$ cat src/rtl/ts_sync_lock_pkg.sv
// Shared definitions for the MPEG-2 TS packet synchronizer: framing constants,
// FSM state encoding and the error-counter type.
package ts_defs;
  localparam logic [7:0] TS_SYNC_BYTE = 8'h47;
  localparam int         TS_PKT_LEN   = 188;
  localparam int         ERR_W        = 8;

  localparam logic [1:0] ST_HUNT   = 2'd0;
  localparam logic [1:0] ST_VERIFY = 2'd1;
  localparam logic [1:0] ST_LOCKED = 2'd2;

  typedef logic [ERR_W-1:0] err_cnt_t;
endpackage

$ cat src/rtl/ts_sync_lock_if.sv
// Byte-stream bundle between a channel input, the synchronizer and the channel FIFO.
interface ts_sync_lock_if #(parameter int DATA_WIDTH = 8);
  logic                  valid_in;
  logic [DATA_WIDTH-1:0] ts_data_in;
  logic                  valid_out;
  logic                  sync_out;
  logic [DATA_WIDTH-1:0] ts_data_out;

  modport master (output valid_in, ts_data_in, input valid_out, sync_out, ts_data_out);
  modport slave  (input valid_in, ts_data_in, output valid_out, sync_out, ts_data_out);
endinterface

$ cat src/rtl/ts_silence_timer.sv
// Input-activity watchdog: tracks idle cycles since the last valid byte and
// flags the channel absent once SILENCE_CYCLES idle cycles have elapsed.
module ts_silence_timer #(
  parameter int SILENCE_CYCLES = 4096
) (
  input  logic clk,
  input  logic rst_n,
  input  logic valid_in,
  output logic signal_present,
  output logic silence_evt
);
  localparam int            CW    = $clog2(SILENCE_CYCLES + 1);
  localparam logic [CW-1:0] LIMIT = CW'(SILENCE_CYCLES);

  logic [CW-1:0] cnt;

  // Combinational so the FSM drops lock on the same edge signal_present falls.
  assign silence_evt = !valid_in && (cnt == LIMIT - 1'b1);

  always_ff @(posedge clk or negedge rst_n) begin
    if (!rst_n) begin
      cnt            <= LIMIT;
      signal_present <= 1'b0;
    end else begin
      if (valid_in)          cnt <= '0;
      else if (cnt != LIMIT) cnt <= cnt + 1'b1;

      if (valid_in)         signal_present <= 1'b1;
      else if (silence_evt) signal_present <= 1'b0;
    end
  end
endmodule

$ cat src/rtl/ts_sync_lock.sv
// Per-channel TS packet synchronizer: hunts for the sync byte, confirms 188-byte
// framing, forwards whole packets once locked and drops packets with a bad sync byte.
module ts_sync_lock
  import ts_defs::*;
#(
  parameter int                    DATA_WIDTH     = 8,
  parameter int                    PKT_LEN        = TS_PKT_LEN,
  parameter logic [DATA_WIDTH-1:0] SYNC_BYTE      = DATA_WIDTH'(TS_SYNC_BYTE),
  parameter int                    LOCK_COUNT     = 3,
  parameter int                    UNLOCK_COUNT   = 3,
  parameter int                    SILENCE_CYCLES = 4096
) (
  input  logic            clk,
  input  logic            rst_n,
  ts_sync_lock_if.slave   stream,
  input  logic            error_clr,
  output logic            locked,
  output logic            signal_present,
  output err_cnt_t        error_count
);
  localparam int               IDX_W    = $clog2(PKT_LEN);
  localparam logic [IDX_W-1:0] LAST_IDX = IDX_W'(PKT_LEN - 1);
  localparam logic [7:0]       LOCK_N   = 8'(LOCK_COUNT);
  localparam logic [7:0]       UNLOCK_N = 8'(UNLOCK_COUNT);

  logic [1:0]       state, state_nx;
  logic [IDX_W-1:0] idx, idx_nx;
  logic [7:0]       good, good_nx, bad, bad_nx;
  logic             drop, drop_nx;
  logic             fwd, sop, err_inc, is_sync, silence_evt;

  ts_silence_timer #(.SILENCE_CYCLES(SILENCE_CYCLES)) u_silence (
    .clk            (clk),
    .rst_n          (rst_n),
    .valid_in       (stream.valid_in),
    .signal_present (signal_present),
    .silence_evt    (silence_evt)
  );

  assign is_sync = (stream.ts_data_in == SYNC_BYTE);

  always_comb begin
    // NOTE: every signal written here gets a default first, so no path infers a latch.
    state_nx = state;
    idx_nx   = idx;
    good_nx  = good;
    bad_nx   = bad;
    drop_nx  = drop;
    fwd      = 1'b0;
    sop      = 1'b0;
    err_inc  = 1'b0;

    if (silence_evt) begin
      state_nx = ST_HUNT;
      idx_nx   = '0;
      good_nx  = '0;
      bad_nx   = '0;
      drop_nx  = 1'b0;
    end else if (stream.valid_in) begin
      idx_nx = (idx == LAST_IDX) ? '0 : idx + 1'b1;
      case (state)
        ST_HUNT: begin
          idx_nx = '0;
          if (is_sync) begin
            state_nx = ST_VERIFY;
            idx_nx   = IDX_W'(1);
            good_nx  = 8'd1;
          end
        end
        ST_VERIFY: begin
          if (idx == '0) begin
            if (is_sync) begin
              good_nx = good + 1'b1;
              if (good_nx == LOCK_N) begin
                // The byte that completes the lock is the first forwarded byte.
                state_nx = ST_LOCKED;
                bad_nx   = '0;
                drop_nx  = 1'b0;
                fwd      = 1'b1;
                sop      = 1'b1;
              end
            end else begin
              state_nx = ST_HUNT;
              idx_nx   = '0;
              good_nx  = '0;
            end
          end
        end
        ST_LOCKED: begin
          if (idx == '0) begin
            if (is_sync) begin
              bad_nx  = '0;
              drop_nx = 1'b0;
              fwd     = 1'b1;
              sop     = 1'b1;
            end else begin
              err_inc = 1'b1;
              bad_nx  = bad + 1'b1;
              drop_nx = 1'b1;
              if (bad_nx == UNLOCK_N) begin
                state_nx = ST_HUNT;
                idx_nx   = '0;
                good_nx  = '0;
                bad_nx   = '0;
                drop_nx  = 1'b0;
              end
            end
          end else begin
            fwd = !drop;
          end
        end
        default: state_nx = ST_HUNT;
      endcase
    end
  end

  always_ff @(posedge clk or negedge rst_n) begin
    if (!rst_n) begin
      state              <= ST_HUNT;
      idx                <= '0;
      good               <= '0;
      bad                <= '0;
      drop               <= 1'b0;
      locked             <= 1'b0;
      error_count        <= '0;
      stream.valid_out   <= 1'b0;
      stream.sync_out    <= 1'b0;
      stream.ts_data_out <= '0;
    end else begin
      // NOTE: non-blocking assignments so every register samples pre-edge values.
      state            <= state_nx;
      idx              <= idx_nx;
      good             <= good_nx;
      bad              <= bad_nx;
      drop             <= drop_nx;
      locked           <= (state_nx == ST_LOCKED);
      stream.valid_out <= fwd;
      stream.sync_out  <= sop;
      if (fwd) stream.ts_data_out <= stream.ts_data_in;

      if (error_clr)                        error_count <= '0;
      else if (err_inc && error_count != '1) error_count <= error_count + 1'b1;
    end
  end
endmodule

$ cat src/flat_wrapper.sv
// flat-port wrapper written by rule: the top's interface ports become plain ports
module ts_sync_lock_flat import ts_defs::*;
#(
  parameter int                    DATA_WIDTH     = 8,
  parameter int                    PKT_LEN        = TS_PKT_LEN,
  parameter logic [DATA_WIDTH-1:0] SYNC_BYTE      = DATA_WIDTH'(TS_SYNC_BYTE),
  parameter int                    LOCK_COUNT     = 3,
  parameter int                    UNLOCK_COUNT   = 3,
  parameter int                    SILENCE_CYCLES = 4096
)
  (clk, rst_n, error_clr, locked, signal_present, error_count, stream_valid_in, stream_ts_data_in, stream_valid_out, stream_sync_out, stream_ts_data_out);
  ts_sync_lock_if #(.DATA_WIDTH(DATA_WIDTH)) stream_i ();
  input  logic clk;
  input  logic rst_n;
  input  logic error_clr;
  output logic locked;
  output logic signal_present;
  output err_cnt_t error_count;
  input wire logic [$bits(stream_i.valid_in)-1:0] stream_valid_in;
  input wire logic [$bits(stream_i.ts_data_in)-1:0] stream_ts_data_in;
  output wire logic [$bits(stream_i.valid_out)-1:0] stream_valid_out;
  output wire logic [$bits(stream_i.sync_out)-1:0] stream_sync_out;
  output wire logic [$bits(stream_i.ts_data_out)-1:0] stream_ts_data_out;
  assign stream_i.valid_in = stream_valid_in;
  assign stream_i.ts_data_in = stream_ts_data_in;
  assign stream_valid_out = stream_i.valid_out;
  assign stream_sync_out = stream_i.sync_out;
  assign stream_ts_data_out = stream_i.ts_data_out;
  ts_sync_lock #(.DATA_WIDTH(DATA_WIDTH), .PKT_LEN(PKT_LEN), .SYNC_BYTE(SYNC_BYTE), .LOCK_COUNT(LOCK_COUNT), .UNLOCK_COUNT(UNLOCK_COUNT), .SILENCE_CYCLES(SILENCE_CYCLES)) u_core (.clk(clk), .rst_n(rst_n), .stream(stream_i), .error_clr(error_clr), .locked(locked), .signal_present(signal_present), .error_count(error_count));
endmodule
$ cat config.mk
export PLATFORM = asap7
export DESIGN_NAME = ts_sync_lock_flat
export DESIGN_NICKNAME = d
export VERILOG_FILES = /design/src/rtl/ts_sync_lock_pkg.sv /design/src/rtl/ts_sync_lock_if.sv /design/src/rtl/ts_silence_timer.sv /design/src/rtl/ts_sync_lock.sv /design/src/flat_wrapper.sv
export SDC_FILE = /design/constraint.sdc
export NUM_CORES = 1
export LEC_CHECK = 0
export BUFFER_PORTS_ARGS = -buffer_cell BUFx2_ASAP7_75t_R
export CAP_MARGIN = 20
export CORE_UTILIZATION = 30
export CORNER = WC
export CTS_BUF_LIST = BUFx8_ASAP7_75t_R
export CTS_CLUSTER_SIZE = 8
export DETAILED_ROUTE_END_ITERATION = 16
export SKIP_LAST_GASP = 1
export SYNTH_ARGS = -nofsm -noshare
export SYNTH_HDL_FRONTEND = slang
export SYNTH_SLANG_ARGS = --single-unit
$ cat constraint.sdc
# times in ps, capacitances in fF
create_clock -name clk -period 700 [get_ports clk]
set_input_delay 35 -clock clk [delete_from_list [all_inputs] [get_ports clk]]
set_output_delay 35 -clock clk [all_outputs]
set_load 5 [all_outputs]
* After elaboration in Yosys (flattened, before gate mapping)
Cells that the tools add are included.
Cells by class: muxes and demuxes 70, equal/unequal tests 17, $add $sub $neg 5, reductions and logical operators 13
Operator list (count):
- $mux W8 | 26
- $pmux W8 S3 | 2
- $add A8 B1 Y8 const B | 4
- $mux W1 | 26
- $mux W13 | 2
- $mux W2 | 9
- $ne A3 B1 Y1 const B | 6
- $eq A8 B2 Y1 const B | 2
- $pmux W8 S2 | 1
- $add A13 B1 Y13 const B | 1
- $eq A13 B12 Y1 const B | 1
- $ne A13 B13 Y1 const B | 1
- $eq A8 B7 Y1 const B | 1
- $eq A8 B8 Y1 const B | 1
- $logic_not A8 Y1 | 1
- $ne A8 B8 Y1 const B | 1
- $reduce_and A7 Y1 | 1
- $pmux W1 S2 | 3
- $pmux W2 S3 | 1
- $reduce_and A6 Y1 | 1
- $reduce_bool A2 Y1 | 3
- $eq A2 B2 Y1 const B | 2
- $reduce_bool A4 Y1 | 1
- $ne A3 B3 Y1 const B | 1
- 5 further kinds | 7
Storage, ports and cells: bits of input ports 12, bits in registers 60, output and inout port bits 20, word-level logic and storage cells 117

* Depth between registers and ports, before layout
Gate-level depths: netlist of run 1.
depth in word-level cells 9, depth in mapped cells 10, mapped depth without buffers 6

* Modules after synthesis
Synthesis of run 1 repeated with hierarchy kept, for this count alone.
Second synthesis, totals: cells, all modules 373, area total of the unflattened synthesis 51.642 um2
By module, submodules not included:
- ts_sync_lock | instances 1, area an instance 41.670 um2, cells an instance 312
- ts_silence_timer | instances 1, area an instance 9.973 um2, cells an instance 61

* Worst setup path before layout of run 1
OpenSTA, ideal clock, no wires.
path kind register to register, from register u_core.u_silence.cnt[1], to register u_core.bad[1], cell stages (with the launch flop) 11, data required time 689.1 ps, setup slack 119.6 ps, clock period less this slack 580.4 ps, arrival time 569.5 ps, buffers on the path 4, library setup time 10.9 ps, cells stage by stage DFFASRHQNx1 -> OR5x1 -> OR5x1 -> BUFx3 -> OA21x2 -> BUFx6f -> AO221x1 -> BUFx3 -> AO21x1 -> AO32x1 -> BUFx3
On the way: word-level cells in the longest chain between the ends 4, elaborated cells on any way between the ends 10, classes of those cells 5 x eq/ne; 1 x mux; 4 x reduce/logical
Ends and longest elaborated chain:
- start: declaration | RTL line ts_silence_timer.sv:15 | logic [CW-1:0] cnt;
- start signal: assignment | RTL line ts_silence_timer.sv:26 | else if (cnt != LIMIT) cnt <= cnt + 1'b1;
- $eq A13 B12 Y1 (*) | RTL line ts_silence_timer.sv:18 | assign silence_evt = !valid_in && (cnt == LIMIT - 1'b1);
- $logic_and A1 B1 Y1 (*) | RTL line ts_silence_timer.sv:18
- $ne A3 B1 Y1 (no source line), or another cell as far along
- $reduce_and A6 Y1 (no source line)
- end signal: assignment | RTL line ts_sync_lock.sv:134 | bad <= bad_nx;
- end: declaration | RTL line ts_sync_lock.sv:28 | logic [7:0] good, good_nx, bad, bad_nx;
Every way passes the cells marked *; elsewhere a longest branch is shown, timed or not. A chain may end at the register's enable or synchronous reset.

* Final worst setup path of run 1
from register u_core.u_silence.cnt[1], to register u_core.idx[7]
On the way: word-level cells in the longest chain between the ends 3, elaborated cells on any way between the ends 4, classes of those cells 1 x eq/ne; 1 x mux; 2 x reduce/logical
Ends and longest elaborated chain:
- $eq A13 B12 Y1 (*) | RTL line ts_silence_timer.sv:18
- $logic_and A1 B1 Y1 (*) | RTL line ts_silence_timer.sv:18
- $mux W8 / $reduce_bool A2 Y1 (equally long branches)
- end signal: assignment | RTL line ts_sync_lock.sv:132 | idx <= idx_nx;
- end: declaration | RTL line ts_sync_lock.sv:27 | logic [IDX_W-1:0] idx, idx_nx;
Marked as above.

==> results of run 1 <==
-- flip-flops by register name, summed over array words and instances, names as in the netlist, 2 cells and up --
signal and count:
u_core.good 8, u_core.error_count 8, u_core.stream.ts_data_out 8, u_core.bad 8
u_core.u_silence.cnt 13, u_core.idx 8, u_core.state 2
-- final cells by class --
cell class,count,area [um2]
clock inverters,7,0.5249
flip-flops and latches,60,22.74
well taps,94,2.741
clock buffers,9,1.575
tie cells,60,2.624
repair buffers,38,2.785
fillers,814,104.9
inverters,56,2.449
multi-input cells,241,24.07
-- per-stage QoR --
stage          area (um2)  power [mW]
2_1_floorplan       53.33     0.09354
5_1_grt             59.52      0.1727
3_3_place_gp        57.05     0.09683
4_1_cts             59.52      0.1674
6_report            59.52      0.1653
3_5_place_dp        57.05     0.09734
-- critical path: cells and delay by family, from the launching register on --
kind	cells	cell delay (ps)
AND/OR/NAND/NOR	3	292
AO/OA/AOI/OAI	3	153
flip-flops	1	116
-- logic make-up (layout without fill, tap and decap cells) --
logic type / after synthesis / in the layout / synth area share
AOI/OAI and AO/OA: 82 / 82 / 0.1709
xor gates and xnor gates: 6 / 6 / 0.01896
other: 1 / 60 / 0.0008618
DFF: 60 / 60 / 0.4481
and+or+nand+nor: 153 / 153 / 0.2844
buffers and inverters: 74 / 110 / 0.07670
-- where the power goes --
| part | switching, mW | leakage [nW] | internal (mW) |
|---|---|---|---|
| registers | 0.00850 | 116 | 0.0564 |
| clock network | 0.0313 | 37.5 | 0.0373 |
| logic | 0.0162 | 462 | 0.0150 |
| total | 0.0560 | 616 | 0.109 |
-- cell usage in the layout (no fill, tap or decap), types with 4 or more instances in the layout --
master	Yosys	layout
DFFASRHQNx1	60	60
TIEHIx1	1	60
INVx1	56	57
AO21x1	44	44
BUFx2	13	37
AND3x1	36	36
NOR2x1	19	19
AND4x1	18	18
AND2x2	16	16
NAND2x1	16	16
OR3x1	16	16
OR2x2	10	10
BUFx8	0	9
AND5x1	8	8
OR5x1	8	8
OA21x2	6	6
OAI21x1	6	6
AO221x1	6	6
AOI21x1	5	5
AO32x1	5	5
INVx3	0	4
-- layer usage --
layer,routed length (um),GRT usage
M4,75,0.02122
M5,30,0.01828
M6,0,0
M7,0,0
M2,372,0.1184
M3,467,0.1047
-- how the worst min path moves through the flow --
stage	startpoint	to	slack (ps)
2_1_floorplan	rst_n	u_core.u_silence.cnt[12]	-8
3_3_place_gp	rst_n	u_core.error_count[5]	63
4_1_cts	stream_ts_data_in[7]	u_core.stream.ts_data_out[7]	7
5_1_grt	stream_ts_data_in[7]	u_core.stream.ts_data_out[7]	5
3_5_place_dp	rst_n	u_core.error_count[5]	62
6_report	stream_ts_data_in[7]	u_core.stream.ts_data_out[7]	9
-- timing repair --
item,CTS,global route
hold buffers,5,0
hold endpoints to repair,31,0
resized for setup,0,0
==> impl_metrics.tcl, run 1 <==
set metrics [dict create \
    drtIter0Drc 121 \
    critPathLaunchType "flop" \
    ys_dominant_reg_cell "DFFASRHQNx1" \
    rsz0062_at_grt "no" \
    portBuffers 31 \
    seq_area_frac_synth 0.4481 \
    final-hold-violation-count 0 \
    crit_path_cell_trace "OR5x1 -> OR5x1 -> OA21x2 -> OR5x1 -> OA211x2 -> OAI22x1" \
    drive_gt1_frac 0.1996 \
    die_w_um 15.01 \
    cts_inserted_buffers 9 \
    first_global_vias 3420 \
    powerDensity_nw_per_um2 2778 \
    via_count 3630 \
    place_ws_ps 106.0 \
    outcome "finished, final reports clean" \
    ys_ff_latch 60 \
    setup_tns_ps 0 \
    irDropWorstVdd_uv 978.7 \
    via_per_inst 6.425 \
    crit_slowest_cell "OR5x1" \
    core_area_um2 164.5 \
    grt_max_degree 32 \
    drt-pass1-iter-count 4 \
    layout.nets 478 \
    startpoint "u_core.u_silence.cnt[1]" \
    cp-endpoint "u_core.idx[7]" \
    die_h_um 15.01 \
    setup_viol 0 \
    die-area_um2 225.2 \
    hold_path_class "in -> reg" \
    synth_area_leaders "DFFASRHQNx1 45%, AO21x1 7.6%, AND3x1 6.2%, INVx1 4.8%, AND4x1 3.6%" \
    grt.total_usage 0.05362 \
    area_growth_pct 17.27 \
    cts_tree "done" \
    cp_common_cell "OR5x1" \
    overflow 0 \
    slew_viol_final 0 \
    path_class "reg -> reg" \
    netlist.area_leader.share 0.4481 \
    synthArstFlopShare 1.000 \
    yosysWarnings 1 \
    slowest_delay_ps 120 \
    leakagePower_nw 616.0 \
    max-cap-violations 0 \
    clkLatencyLatePin_ps 76 \
    whs_ps 9.486 \
    avgSynthCellArea_um2 0.1350 \
    fin_cells 565 \
    skew_ps 4.594 \
    clk_pin_slew_ps 22 \
    clockBufferDepth 2 \
    post_drt_wl_per_cell_um 1.673 \
    utilization 0.3619 \
    initial_core_util 0.3086 \
    cts_root_buffer "BUFx8" \
    crit_path_end_kind "flop" \
    min_path_cells 3 \
    timing.fmax_mhz 1677 \
    setup_slack_ps 103.8 \
    ios 32 \
    grt_pass1_wl_um 1586 \
    rows 47 \
    syn_inst 376 \
    tightest_slew_ps 197.2 \
    routed_wl_um 945 \
    cp.arrival_ps 638 \
    rr_worst_depth 6 \
    htreeDepth 3 \
    cts_sinks 60 \
    r2r_slack_ps 104 \
    postCtsSetupBuffers 0 \
    yosysMostFrequentCell "DFFASRHQNx1" \
    remaining_drc_errors 0 \
    path_max_fanout 10 \
    dpl.cell_count 544 \
    period_needed_ps 596.2 \
    synth_common_cells "60 x DFFASRHQNx1, 56 x INVx1, 44 x AO21x1" \
    reg2reg_from "u_core.u_silence.cnt[1]" \
    period_share 0.8518 \
    relSlewSlack 0.3837 \
    drtAntennaViolNets 0 \
    hpwl_um 704.6 \
    yosys.area.top_type "DFFASRHQNx1" \
    gp_congestion 0.5599 \
    crit_required_ps 742 \
    synth.distinct_cells 31 \
    rr_endpoint "u_core.idx[7]" \
    diodes 0 \
    syn-cell-area_um2 50.75 \
]
(Power assumes the default switching activity.)
==> run 2, diff against run 1 <==
--- a/config.mk
+++ b/config.mk
@@ -12,6 +12,7 @@
 export CTS_BUF_LIST = BUFx8_ASAP7_75t_R
 export CTS_CLUSTER_SIZE = 8
 export DETAILED_ROUTE_END_ITERATION = 16
+export REMOVE_ABC_BUFFERS = 1
 export SKIP_LAST_GASP = 1
 export SYNTH_ARGS = -nofsm -noshare
 export SYNTH_HDL_FRONTEND = slang
==> impl_metrics.tcl, run 2 (same netlist as run 1, synthesis figures left out) <==
set metrics [dict create \
    outcome "complete, but fails checks" \
    violations "hold timing" \
    final-hold-violation-count 13 \
    drtIter0Drc 99 \
    slew_viol_final 0 \
    via_per_inst 6.680 \
    post_drt_wl_per_cell_um 1.731 \
    irDropWorstVdd_uv 979.9 \
    rr_endpoint "u_core.idx[7]" \
    rsz0062_at_grt "no" \
    period_needed_ps 596.8 \
    timing.fmax_mhz 1676 \
    portBuffers 31 \
    whs_ps -3.341 \
    area_growth_pct 17.35 \
    grt_pass1_wl_um 1609 \
    rr_worst_depth 6 \
    cts_root_buffer "BUFx8" \
    hold_path_class "in -> async" \
    regArea_um2 22.74 \
    clk_pin_slew_ps 20 \
    die-area_um2 225.2 \
    top_register "u_core.u_silence.cnt" \
    cts_resized 0 \
    max-cap-violations 0 \
    postCtsSetupBuffers 0 \
    clockBufferDepth 2 \
    via_count 3754 \
    die_w_um 15.01 \
    cp.arrival_ps 638 \
    cts_sinks 60 \
    grt.total_usage 0.05456 \
    rows 47 \
    core_area_um2 164.5 \
    p_total_mw 0.1736 \
    drtAntennaViolNets 0 \
    htreeDepth 3 \
    remaining_drc_errors 0 \
    ctsHoldBuffers 2 \
    crit_path_end_kind "flop" \
    setup_viol 0 \
    path_class "reg -> reg" \
    setup_tns_ps 0 \
    path_max_fanout 10 \
    cts_tree "done" \
    drive_gt1_frac 0.1966 \
    crit_required_ps 741 \
    gp_congestion 0.5363 \
    die_h_um 15.01 \
    clkLatencyLatePin_ps 76 \
    hpwl_um 714 \
    largest_register_ffs 13 \
    fillers 779 \
    r2r_slack_ps 103 \
    diodes 0 \
    first_global_vias 3446 \
    initial_core_util 0.3086 \
    drt-pass1-iter-count 4 \
    layout.nets 475 \
    powerDensity_nw_per_um2 2915 \
    grt_max_degree 45 \
    routed_wl_um 973 \
    leakagePower_nw 618.8 \
    multiInputGateArea_um2 24.07 \
    overflow 0 \
    tightest_slew_ps 218.8 \
    ios 32 \
    skew_ps 4.043 \
    reg2reg_from "u_core.u_silence.cnt[1]" \
    relSlewSlack 0.3163 \
    cts_inserted_buffers 9 \
    period_share 0.8525 \
    most-common-layout-cells "60 x DFFASRHQNx1, 60 x TIEHIx1, 56 x INVx1" \
    critPathLaunchType "flop" \
]
[run 2: cell types whose count changed in the layout (fill, tap and decap cells not counted), sizes merged]
| cell | previous run | this run |
|---|---|---|
| INV | 63 | 60 |
[run 2: routing by layer]
layer	GRT usage	share of wire	wire length, um	vias up
M7	0	0	0	-
M4	0.02227	0.073	71	24
M3	0.1070	0.49	479	180
M1	-	-	-	1430
M5	0.01448	0.023	22	0
M2	0.1232	0.41	400	2120
M6	0	0	0	0
[run 2: worst max path at each step]
stage	startpoint	endpoint	slack (ps)	cells past startpoint
after floorplan	u_core.u_silence.cnt[1]	u_core.idx[7]	132	6
after global placement	u_core.u_silence.cnt[1]	u_core.idx[7]	114	6
after detailed placement	u_core.u_silence.cnt[1]	u_core.idx[7]	105	6
after CTS	u_core.u_silence.cnt[1]	u_core.idx[7]	106	6
after global routing	u_core.u_silence.cnt[1]	u_core.idx[7]	90	6
final	u_core.u_silence.cnt[1]	u_core.idx[7]	103	6
[run 2: metrics by stage]
step	cell area, um2	utilization	cells	setup WS (ps)
2_1_floorplan	51.89	-	417	132.3
3_3_place_gp	57.05	0.3469	544	114.1
3_5_place_dp	57.05	0.3469	544	104.9
4_1_cts	59.56	0.3621	562	105.8
5_1_grt	59.56	0.3621	562	89.64
6_report	59.56	0.3621	562	103.2
[run 2: worst max-delay path, cell delays in order (launching register included)]
cell	delay, ps
DFFASRHQNx1	115
OR5x1	97
OR5x1	119
OA21x2	75
OR5x1	75
OA211x2	58
OAI22x1	22
[run 2: cell type report]
class                   instances  area share
flip-flops and latches         60      0.3819
inverters                      56     0.04113
well taps                      94     0.04602
multi-input cells             241      0.4042
clock buffers                  12     0.03525
repair buffers                 35     0.04308
clock inverters                 4    0.004406
tie cells                      60     0.04406
[run 2: power by group]
group          total (mW)  internal, mW  leakage, nW  switching [mW]
logic              0.0318        0.0149          460          0.0165
clock network      0.0766        0.0466         43.1          0.0299
registers          0.0652        0.0565          116         0.00858
total               0.174         0.118          619          0.0550
==> run 3, diff against run 2 <==
--- a/config.mk
+++ b/config.mk
@@ -16,4 +16,6 @@
 export SKIP_LAST_GASP = 1
 export SYNTH_ARGS = -nofsm -noshare
 export SYNTH_HDL_FRONTEND = slang
+export SYNTH_HIERARCHICAL = 1
+export SYNTH_MINIMUM_KEEP_SIZE = 0
 export SYNTH_SLANG_ARGS = --single-unit
==> impl_metrics.tcl, run 3 <==
set metrics [dict create \
    overflow 0 \
    hpwl_um 672.9 \
    most-common-layout-cells "60 x DFFASRHQNx1, 60 x TIEHIx1, 48 x INVx1" \
    p_clk_frac 0.264 \
    relSlewSlack 0.3405 \
    post_drt_wl_per_cell_um 1.638 \
    skew_ps 4.362 \
    timing.fmax_mhz 1522 \
    cp_common_cell "OR3x1" \
    ys_ff_latch 60 \
    rsz0062_at_grt "no" \
    netlist.area_leader.share 0.4404 \
    path_class "reg -> reg" \
    yosysMostFrequentCell "DFFASRHQNx1" \
    drtAntennaViolNets 0 \
    synth_common_cells "60 x DFFASRHQNx1, 46 x INVx1, 29 x AND3x1" \
    cp_top_family "simple AND/OR/NAND/NOR gates" \
    via_per_inst 6.508 \
    crit_slowest_cell "DFFASRHQNx1" \
    cp.arrival_ps 701 \
    tightest_slew_ps 211.0 \
    core_area_um2 169.4 \
    rr_worst_depth 10 \
    rows 48 \
    leakagePower_nw 597.4 \
    yosysWarnings 34 \
    htreeDepth 3 \
    seq_area_frac_synth 0.4404 \
    grt_max_degree 33 \
    syn_inst 373 \
    via_count 3703 \
    largest_register_ffs 13 \
    synth_area_leaders "DFFASRHQNx1 44%, AND3x1 4.9%, AND2x2 4.6%, AO21x1 4.6%, INVx1 3.9%" \
    pwr-share-comb 0.362 \
    fillers 794 \
    period_share 0.9389 \
    drtIter0Drc 50 \
    utilization 0.3591 \
    hold_path_class "in -> async" \
    critPathLaunchType "flop" \
    cts_sinks 60 \
    period_needed_ps 657.2 \
    grt.total_usage 0.05079 \
    initial_core_util 0.3049 \
    slew_viol_final 0 \
    r2r_slack_ps 43 \
    clkLatencyLatePin_ps 74 \
    synth.distinct_cells 38 \
    first_global_vias 3448 \
    cts_root_buffer "BUFx8" \
    fin_cells 569 \
    irDropWorstVdd_uv 1096 \
    dpl.cell_count 546 \
    ys_dominant_reg_cell "DFFASRHQNx1" \
    die-area_um2 228.6 \
    rr_endpoint "u_core/idx[7]" \
    setup_slack_ps 42.80 \
    final-hold-violation-count 0 \
    routed_wl_um 932 \
    die_h_um 15.12 \
    clk_pin_slew_ps 21 \
    crit_path_end_kind "flop" \
    place_ws_ps 48.10 \
    area_growth_pct 17.76 \
    syn-cell-area_um2 51.64 \
    swShare 0.3691 \
    remaining_drc_errors 0 \
    crit_required_ps 744 \
    drt-pass1-iter-count 4 \
    cts_inserted_buffers 9 \
    top_register "u_core/u_silence/cnt" \
    setup_tns_ps 0 \
    reg2reg_from "u_core/u_silence/cnt[6]" \
    diodes 0 \
    synthArstFlopShare 1.000 \
    clockBufferDepth 2 \
    gp_congestion 0.5470 \
    power.switching_mw 0.09776 \
    cts_tree "done" \
    die_w_um 15.12 \
    yosys.area.top_type "DFFASRHQNx1" \
    outcome "finished, final reports clean" \
    portBuffers 31 \
    path_max_fanout 4 \
    setup_viol 0 \
    avgSynthCellArea_um2 0.1385 \
    layout.nets 480 \
    max-cap-violations 0 \
    drive_gt1_frac 0.3066 \
    cp_num_buf_inv 1 \
    powerDensity_nw_per_um2 4356 \
    slowest_delay_ps 111 \
    sequentialPowerShare 0.374 \
    crit_path_cell_trace "OR4x1 -> OR2x4 -> OR3x1 -> INVx1 -> NOR2x1 -> OR5x1 -> OR3x1 -> OR2x2 -> XOR2x2 -> AND2x2" \
    grt_pass1_wl_um 1563 \
    intPower_mw 0.1665 \
    ios 32 \
]
-- run 3: changes by cell type in the layout (fill, tap and decap cells not counted), moves of 8 or more --
cell    previous run  this run
AND2x2            16        27
AO21x1            44        27
AND4x1            18         6
BUFx2             34        45
INVx1             56        48
-- run 3: stage by stage --
| stage | hold slack (ps) | power [mW] | instance area [um2] |
|---|---|---|---|
| 2_1_floorplan | -7.842 | 0.1770 | 52.52 |
| 3_3_place_gp | 52.82 | 0.1948 | 58.17 |
| 3_5_place_dp | 53.12 | 0.1954 | 58.17 |
| 4_1_cts | 1.385 | 0.2664 | 60.81 |
| 5_1_grt | 3.974 | 0.2757 | 60.81 |
| 6_report | 0.01395 | 0.2649 | 60.81 |
-- run 3: layout make-up --
cell class | count | area (um2) | share of cell area
Clock buffer | 10 | 1.750 | 0.02877
Timing Repair Buffer | 46 | 3.368 | 0.05538
Inverter | 52 | 2.391 | 0.03932
Tap cell | 96 | 2.799 | 0.04603
Sequential cell | 60 | 22.74 | 0.3740
Multi-Input combinational cell | 239 | 24.76 | 0.4071
Clock inverter | 6 | 0.3791 | 0.006234
Tie cell | 60 | 2.624 | 0.04316
-- run 3: repair_timing --
item | CTS | global route
hold buffers | 7 | 0
setup buffers | 0 | 0
endpoints found under the setup margin | 0 | 0
resized for setup | 0 | 0
endpoints found under the hold margin | 32 | 0
-- run 3: power by group through the flow --
stage / Clock, mW / Combinational, mW / Sequential [mW]
6_report: 0.0698 / 0.0960 / 0.0991
5_1_grt: 0.0740 / 0.101 / 0.100
4_1_cts: 0.0713 / 0.0961 / 0.0990
3_5_place_dp: 0 / 0.0953 / 0.100
3_3_place_gp: 0 / 0.0946 / 0.100
2_1_floorplan: 0 / 0.0787 / 0.0983
-- run 3: cells by family after synthesis --
family,Yosys count,synth area share
other cells,2,0.001694
simple gates,139,0.2524
flops,60,0.4404
buf+inv,72,0.07849
compound gates,91,0.1990
xor+xnor,9,0.02795
-- run 3: worst max path at each step --
stage	startpoint	to	slack (ps)	cells after the start
2_1_floorplan	u_core/u_silence/cnt[0]	u_core/idx[7]	10	10
3_3_place_gp	u_core/u_silence/cnt[6]	u_core/idx[7]	56	10
3_5_place_dp	u_core/u_silence/cnt[6]	u_core/idx[7]	48	10
4_1_cts	u_core/u_silence/cnt[6]	u_core/idx[7]	44	10
5_1_grt	u_core/u_silence/cnt[5]	u_core/idx[7]	28	10
6_report	u_core/u_silence/cnt[6]	u_core/idx[7]	43	10
-- run 3: worst reg2reg max path, delay by kind of cell (launching register included) --
kind / cells / stage delay (ps)
DFF: 1 / 111
xor gates and xnor gates: 1 / 49
and+or+nand+nor: 8 / 435
buffers and inverters: 1 / 32
-- run 3: routing by layer --
metal,up-vias,wire length [um],global-route usage
M7,-,0,0
M6,0,0,0
M5,0,23,0.01948
M4,15,68,0.009529
M3,163,451,0.1000
M2,2104,388,0.1186
M1,1421,-,-
